--- config.mk ---
export PLATFORM = ihp-sg13g2
export DESIGN_NAME = sp_result_collector_flat
export DESIGN_NICKNAME = d
export VERILOG_FILES = /design/src/rtl/sp_result_collector_pkg.sv /design/src/rtl/sp_result_collector_if.sv /design/src/rtl/sp_result_collector_fifo.sv /design/src/rtl/sp_result_collector.sv /design/src/flat_wrapper.sv
export SDC_FILE = /design/constraint.sdc
export NUM_CORES = 1
export LEC_CHECK = 0
export ABC_AREA = 1
export BUFFER_PORTS_ARGS = -buffer_cell sg13g2_buf_2
export CAP_MARGIN = 20
export CORE_ASPECT_RATIO = 0.8
export CORE_MARGIN = 35
export CORE_UTILIZATION = 60
export DETAILED_ROUTE_END_ITERATION = 7
export PLACE_DENSITY = 0.85
export SYNTH_ARGS = -nofsm -noshare
export SYNTH_HDL_FRONTEND = slang
export SYNTH_SLANG_ARGS = --single-unit
--- constraint.sdc ---
create_clock -name clk -period 2.83 [get_ports clk]
set_input_delay 0.566 -clock clk [delete_from_list [all_inputs] [get_ports clk]]
set_output_delay 0.566 -clock clk [all_outputs]
set_load 0.03 [all_outputs]
--- src/rtl/sp_result_collector_pkg.sv ---
// Shared definitions for the SP result collector: widths, capture states
// and the bit layout of a packed result record.
package sp_defs;

  localparam int DATA_W  = 10;
  localparam int RANGE_W = 11;
  localparam int REC_W   = 3 * DATA_W + RANGE_W + 1;

  // Record layout, MSB first: max | med | min | range | order_err
  localparam int MAX_LSB   = 32;
  localparam int MED_LSB   = 22;
  localparam int MIN_LSB   = 12;
  localparam int RANGE_LSB = 1;
  localparam int ERR_BIT   = 0;

  typedef enum logic [1:0] {
    S_MAX = 2'd0,
    S_MED = 2'd1,
    S_MIN = 2'd2
  } state_t;

endpackage

--- src/rtl/sp_result_collector_if.sv ---
// Burst input and record output bundle for the SP result collector.
interface sp_result_collector_if;
  import sp_defs::*;

  logic               in_valid;
  logic [DATA_W-1:0]  in_data;
  logic               out_valid;
  logic               out_ready;
  logic [DATA_W-1:0]  out_max;
  logic [DATA_W-1:0]  out_med;
  logic [DATA_W-1:0]  out_min;
  logic [RANGE_W-1:0] out_range;
  logic               out_order_err;

  modport master (
    output in_valid, in_data, out_ready,
    input  out_valid, out_max, out_med, out_min, out_range, out_order_err
  );

  modport slave (
    input  in_valid, in_data, out_ready,
    output out_valid, out_max, out_med, out_min, out_range, out_order_err
  );

endinterface

--- src/rtl/sp_result_collector_fifo.sv ---
// Generic synchronous FIFO; a push into a full FIFO is still accepted when
// a pop happens on the same edge.
module sp_rec_fifo #(
  parameter int WIDTH = 42,
  parameter int DEPTH = 4
) (
  input  logic             clk,
  input  logic             rst_n,
  input  logic             push,
  input  logic             pop,
  input  logic [WIDTH-1:0] wdata,
  output logic [WIDTH-1:0] rdata,
  output logic             full,
  output logic             empty
);

  localparam int AW = (DEPTH > 1) ? $clog2(DEPTH) : 1;

  logic [AW:0]      wr_ptr;
  logic [AW:0]      rd_ptr;
  logic [WIDTH-1:0] mem [DEPTH];
  logic             do_pop;
  logic             do_push;

  // The extra pointer MSB separates full from empty when the indices match.
  assign empty   = (wr_ptr == rd_ptr);
  assign full    = (wr_ptr[AW] != rd_ptr[AW]) && (wr_ptr[AW-1:0] == rd_ptr[AW-1:0]);
  assign do_pop  = pop & ~empty;
  assign do_push = push & (~full | do_pop);
  assign rdata   = mem[rd_ptr[AW-1:0]];

  always_ff @(posedge clk or negedge rst_n) begin
    if (!rst_n) begin
      wr_ptr <= '0;
      rd_ptr <= '0;
      for (int i = 0; i < DEPTH; i++) mem[i] <= '0;
    end else begin
      if (do_push) begin
        mem[wr_ptr[AW-1:0]] <= wdata;
        wr_ptr              <= wr_ptr + 1'b1;
      end
      if (do_pop) rd_ptr <= rd_ptr + 1'b1;
    end
  end

endmodule

--- src/rtl/sp_result_collector.sv ---
// Captures 3-beat SP bursts (max, med, min), forms range/order records and
// queues them for a valid/ready consumer with saturating statistics.
module sp_result_collector
  import sp_defs::*;
#(
  parameter int DEPTH = 4,
  parameter int CNT_W = 8
) (
  input  logic                  clk,
  input  logic                  rst_n,
  sp_result_collector_if.slave  bus,
  output logic [CNT_W-1:0]      good_cnt,
  output logic [CNT_W-1:0]      trunc_cnt,
  output logic [CNT_W-1:0]      drop_cnt
);

  state_t             state;
  state_t             state_nx;
  logic [DATA_W-1:0]  max_q;
  logic [DATA_W-1:0]  med_q;
  logic               latch_max;
  logic               latch_med;
  logic               push;
  logic               trunc;
  logic [RANGE_W-1:0] range;
  logic               order_err;
  logic [REC_W-1:0]   rec_in;
  logic [REC_W-1:0]   rec_out;
  logic               full;
  logic               empty;
  logic               pop_fire;
  logic               good_inc;
  logic               drop_inc;

  always_ff @(posedge clk or negedge rst_n) begin
    if (!rst_n) state <= S_MAX;
    else        state <= state_nx;
  end

  always_comb begin
    state_nx  = state;
    latch_max = 1'b0;
    latch_med = 1'b0;
    push      = 1'b0;
    trunc     = 1'b0;
    case (state)
      S_MAX: if (bus.in_valid) begin
        latch_max = 1'b1;
        state_nx  = S_MED;
      end
      S_MED: if (bus.in_valid) begin
        latch_med = 1'b1;
        state_nx  = S_MIN;
      end else begin
        trunc    = 1'b1;
        state_nx = S_MAX;
      end
      S_MIN: begin
        if (bus.in_valid) push = 1'b1;
        else              trunc = 1'b1;
        state_nx = S_MAX;
      end
      default: state_nx = S_MAX;
    endcase
  end

  always_ff @(posedge clk or negedge rst_n) begin
    if (!rst_n) begin
      max_q <= '0;
      med_q <= '0;
    end else begin
      if (latch_max) max_q <= bus.in_data;
      if (latch_med) med_q <= bus.in_data;
    end
  end

  // Sign-extend before subtracting so the full 10-bit span fits without wrap.
  assign range     = {max_q[DATA_W-1], max_q} - {bus.in_data[DATA_W-1], bus.in_data};
  assign order_err = ($signed(max_q) < $signed(med_q)) | ($signed(med_q) < $signed(bus.in_data));
  assign rec_in    = {max_q, med_q, bus.in_data, range, order_err};

  assign pop_fire = bus.out_ready & ~empty;
  assign good_inc = push & (~full | pop_fire);
  assign drop_inc = push & full & ~pop_fire;

  sp_rec_fifo #(.WIDTH(REC_W), .DEPTH(DEPTH)) u_fifo (
    .clk   (clk),
    .rst_n (rst_n),
    .push  (push),
    .pop   (bus.out_ready),
    .wdata (rec_in),
    .rdata (rec_out),
    .full  (full),
    .empty (empty)
  );

  assign bus.out_valid     = ~empty;
  assign bus.out_max       = rec_out[MAX_LSB +: DATA_W];
  assign bus.out_med       = rec_out[MED_LSB +: DATA_W];
  assign bus.out_min       = rec_out[MIN_LSB +: DATA_W];
  assign bus.out_range     = rec_out[RANGE_LSB +: RANGE_W];
  assign bus.out_order_err = rec_out[ERR_BIT];

  // Statistics stick at all-ones instead of wrapping.
  always_ff @(posedge clk or negedge rst_n) begin
    if (!rst_n) begin
      good_cnt  <= '0;
      trunc_cnt <= '0;
      drop_cnt  <= '0;
    end else begin
      if (good_inc && good_cnt  != '1) good_cnt  <= good_cnt  + 1'b1;
      if (trunc    && trunc_cnt != '1) trunc_cnt <= trunc_cnt + 1'b1;
      if (drop_inc && drop_cnt  != '1) drop_cnt  <= drop_cnt  + 1'b1;
    end
  end

endmodule

--- src/flat_wrapper.sv ---
// flat-port wrapper written by rule: the top's interface ports become plain ports
module sp_result_collector_flat import sp_defs::*;
#(
  parameter int DEPTH = 4,
  parameter int CNT_W = 8
)
  (clk, rst_n, good_cnt, trunc_cnt, drop_cnt, bus_in_valid, bus_in_data, bus_out_ready, bus_out_valid, bus_out_max, bus_out_med, bus_out_min, bus_out_range, bus_out_order_err);
  sp_result_collector_if bus_i ();
  input  logic clk;
  input  logic rst_n;
  output logic [CNT_W-1:0] good_cnt;
  output logic [CNT_W-1:0] trunc_cnt;
  output logic [CNT_W-1:0] drop_cnt;
  input wire logic [$bits(bus_i.in_valid)-1:0] bus_in_valid;
  input wire logic [$bits(bus_i.in_data)-1:0] bus_in_data;
  input wire logic [$bits(bus_i.out_ready)-1:0] bus_out_ready;
  output wire logic [$bits(bus_i.out_valid)-1:0] bus_out_valid;
  output wire logic [$bits(bus_i.out_max)-1:0] bus_out_max;
  output wire logic [$bits(bus_i.out_med)-1:0] bus_out_med;
  output wire logic [$bits(bus_i.out_min)-1:0] bus_out_min;
  output wire logic [$bits(bus_i.out_range)-1:0] bus_out_range;
  output wire logic [$bits(bus_i.out_order_err)-1:0] bus_out_order_err;
  assign bus_i.in_valid = bus_in_valid;
  assign bus_i.in_data = bus_in_data;
  assign bus_i.out_ready = bus_out_ready;
  assign bus_out_valid = bus_i.out_valid;
  assign bus_out_max = bus_i.out_max;
  assign bus_out_med = bus_i.out_med;
  assign bus_out_min = bus_i.out_min;
  assign bus_out_range = bus_i.out_range;
  assign bus_out_order_err = bus_i.out_order_err;
  sp_result_collector #(.DEPTH(DEPTH), .CNT_W(CNT_W)) u_core (.clk(clk), .rst_n(rst_n), .bus(bus_i), .good_cnt(good_cnt), .trunc_cnt(trunc_cnt), .drop_cnt(drop_cnt));
endmodule
==> qor.yml <==
timing:
  finalSetupTns_ps: 0
  timing_worst_slew_pin_value_ps: 512
  setup-violations-final: 0
  final_critical_path_time_including_i_o_delays_and_setup_ps: 2390
  grt_setup_unrepaired: "no"
  fanout_violations: 0
  hold_violations: 0
  post-route-period-util_pct: 84.4
  hold_ws_ps: 291
  drv_slew: 0
  skew_ps: 5.66
  max_freq_ghz: 0.419
  slew_headroom_pct: 79.6
  finalWorstSetupSlack_ps: 442
worst_setup_path:
  required_ps: 2260
  path_common_cell: "sg13g2_buf_1"
  path_class: "register to primary output"
  critical_path.startpoint_type: "register"
  critical_path.max_fanout: 8
  critical_path.slowest_cell: "sg13g2_dfrbpq_1"
  critPathMaxStageDelay_ps: 250
  critical_path.cell_chain: "inv_1 > buf_1 > buf_1 > buf_1 > o21ai_1 > o21ai_1 > buf_2"
  worstPathArrival_ps: 1820
  cp-end-kind: "primary output"
logic_synthesis:
  synth.area.top_cells: "sg13g2_dfrbpq_1 58%, sg13g2_o21ai_1 8.8%, sg13g2_nand2_1 5.9%, sg13g2_nor2_1 5.6%, sg13g2_a21oi_1 4.6%"
  synth_seq_area_share_pct: 58.2
  post_synth_num_cell_types: 29
  syn_avg_cell_area_um2: 16.9
  synthTopCellsByCount: "220 x sg13g2_dfrbpq_1, 179 x sg13g2_o21ai_1, 151 x sg13g2_nand2_1, 143 x sg13g2_nor2_1, 93 x sg13g2_a21oi_1"
  synth-main-ff-cell: "sg13g2_dfrbpq_1"
  syn-cell-area_um2: 18500
  post_syn_instances: 1094
  post-synth-top-area-fraction_pct: 58.2
  mappedNetlistNets: 1108
  post-synth-top-count-cell: "sg13g2_dfrbpq_1"
  ys_seq_elements: 220
  synth-warning-count: 1
  cell_accounting_for_the_most_synthesized_area: "sg13g2_dfrbpq_1"
cts:
  cts_hold_repair.buffers: 0
  clock_tree.htree_level_count: 2
  clock_sinks: 220
  clkTransAtPathRegs_ps: 30
  clockRootBuffer: "sg13g2_buf_8"
  tritoncts_clock_tree: "built"
  postCtsSetupRepairBufs: 0
  clock_latency_at_the_later_pin_of_the_worst_skew_pair_ps: 300
  cts_buffers: 33
  post_cts_resize_count: 0
  clk_path_buf_depth: 3
global_routing:
  grt_max_degree: 9
  number_of_global_route_vias_before_repair: 8399
  grt_first_pass_wirelength_um: 58500
  globalRouteOverflowTotal: 0
  antenna_found_initial: 0
  total_global_routing_track_utilization_pct: 8.07
drt:
  drt.antenna.violating_nets: 0
  totalWireLength_um: 37400
  detail_route.iter0.violations: 439
  detail_route.wirelength.metal2_um: 19000
  total_metal4_wirelength_after_detailed_routing_um: 1140
  avgRoutedWirePerCell_um: 29.7
  drc: 0
  drt_first_pass_iters: 5
  via_per_inst: 6.59
  detailroute.wirelength.metal3_um: 17300
  routed-via-count: 8311
job:
  drv.max_cap_violation_count: 0
power_and_ir_drop:
  p_comb_share_pct: 26.6
  p_switching_mw: 3.52
  share_seq_of_total_power_pct: 53.3
  peakVddDrop_uv: 15500
  power.density_nw_per_um2: 582
  switching_share_pct: 29.0
  cellInternalPower_mw: 8.61
  clockPowerShare_pct: 20.1
  leakage_nw: 705
floorplan:
  floorplan.initialDensity_pct: 62.4
  fp.dieW_um: 266
  nWellTaps: 0
  die_height_um: 227
  fp-row-count: 40
  dieArea_um2: 60500
  ios: 81
  design.core.area_um2: 29700
final_layout:
  antenna_cells_inserted: 0
  multiInputGateArea_um2: 6620
  layout_nets: 1276
  layout.cell_area.non_filler_um2: 20900
  layout.filler_cells: 1295
  final-seq-area_um2: 10800
  layout-area-overhead-vs-synth_pct: 12.7
  post_route_cells_drive_above_1_share_pct: 12.2
  final_util_pct: 70.3
placement:
  numPortBuffers: 80
  dpl.hpwl_um: 29000
  gpl.final_weighted_congestion: 0.507
  placedInstanceArea_um2: 19500
  pre_cts_ws_ps: 722
outcome:
  run_status: "completed"
hold_path:
  hold_path_class: "register to register"
[worst max-delay path, delay by kind of cell, from the launching register on]
family / cells / cell delay (ps)
buf+inv: 5 / 1030
flops: 1 / 250
compound gates: 2 / 220
[cell type report]
cell class	count	area share, %
clock buffer	33	6.66
clock inverter	1	0.0522
inverter	66	1.89
multi-input combinational	735	31.7
sequential	220	51.7
timing repair buffer	206	8.00
[flip-flops by register name, indices dropped and copies added, names as in the netlist]
| name | flops |
|---|---|
| u_core.drop_cnt | 8 |
| u_core.good_cnt | 8 |
| u_core.max_q | 10 |
| u_core.med_q | 10 |
| u_core.state | 2 |
| u_core.trunc_cnt | 8 |
| u_core.u_fifo.mem | 168 |
| u_core.u_fifo.rd_ptr | 3 |
| u_core.u_fifo.wr_ptr | 3 |
[path summary, 6_finish.rpt]
path | cells after the start | startpoint | slack (ps) | endpoint
max reg2reg | 10 | u_core.u_fifo.rd_ptr[1] | 870 | u_core.u_fifo.mem[67]
min | 2 | u_core.good_cnt[2] | 290 | u_core.good_cnt[2]
max | 7 | u_core.u_fifo.rd_ptr[1] | 440 | bus_out_min[2]
min reg2reg | 2 | u_core.good_cnt[2] | 290 | u_core.good_cnt[2]
max in group asynchronous | 5 | rst_n | 1480 | u_core.med_q[6]
min in group asynchronous | 1 | rst_n | 530 | u_core.trunc_cnt[1]
[placed cells by master, fill, tap and decap left out, drive strengths merged, types with 4 or more instances in the layout]
| cell | count |
|---|---|
| buf | 239 |
| dfrbpq | 220 |
| o21ai | 179 |
| nand2 | 177 |
| nor2 | 145 |
| a21oi | 93 |
| inv | 67 |
| a22oi | 54 |
| xnor2 | 25 |
| nand3 | 13 |
| mux2 | 12 |
| xor2 | 10 |
| nor2b | 10 |
| nor3 | 5 |
| a21o | 4 |
[metrics by stage]
stage / instances / power, mW
after floorplan: 1094 / 8.44
after global placement: 1227 / 9.57
after detailed placement: 1227 / 9.70
after CTS: 1261 / 12.1
after global routing: 1261 / 12.7
final: 1261 / 12.1
[layer usage]
metal	vias up	track usage, %	share of wire (%)
Metal1	4167	-	-
Metal2	3931	18.9	51
Metal3	207	13.7	46
Metal4	6	0.197	3.0
Metal5	-	0	0.13
[power by group through the flow]
stage               logic [mW]  registers (mW)  clock network, mW
finish                    3.22            6.46               2.44
global route              3.58            6.55               2.54
CTS                       3.26            6.45               2.44
detailed placement        3.23            6.47                  0
global placement          3.13            6.44                  0
floorplan                 2.06            6.38                  0
[cells by family after synthesis]
logic type	Yosys count	synth area share, %
XOR/XNOR	35	2.74
buffers and inverters	139	6.04
AND/OR/NAND/NOR	358	15.0
multiplexers	12	1.18
AO/OA/AOI/OAI	330	16.8
flip-flops	220	58.2
No activity file was read; power rests on OpenSTA's default activity.
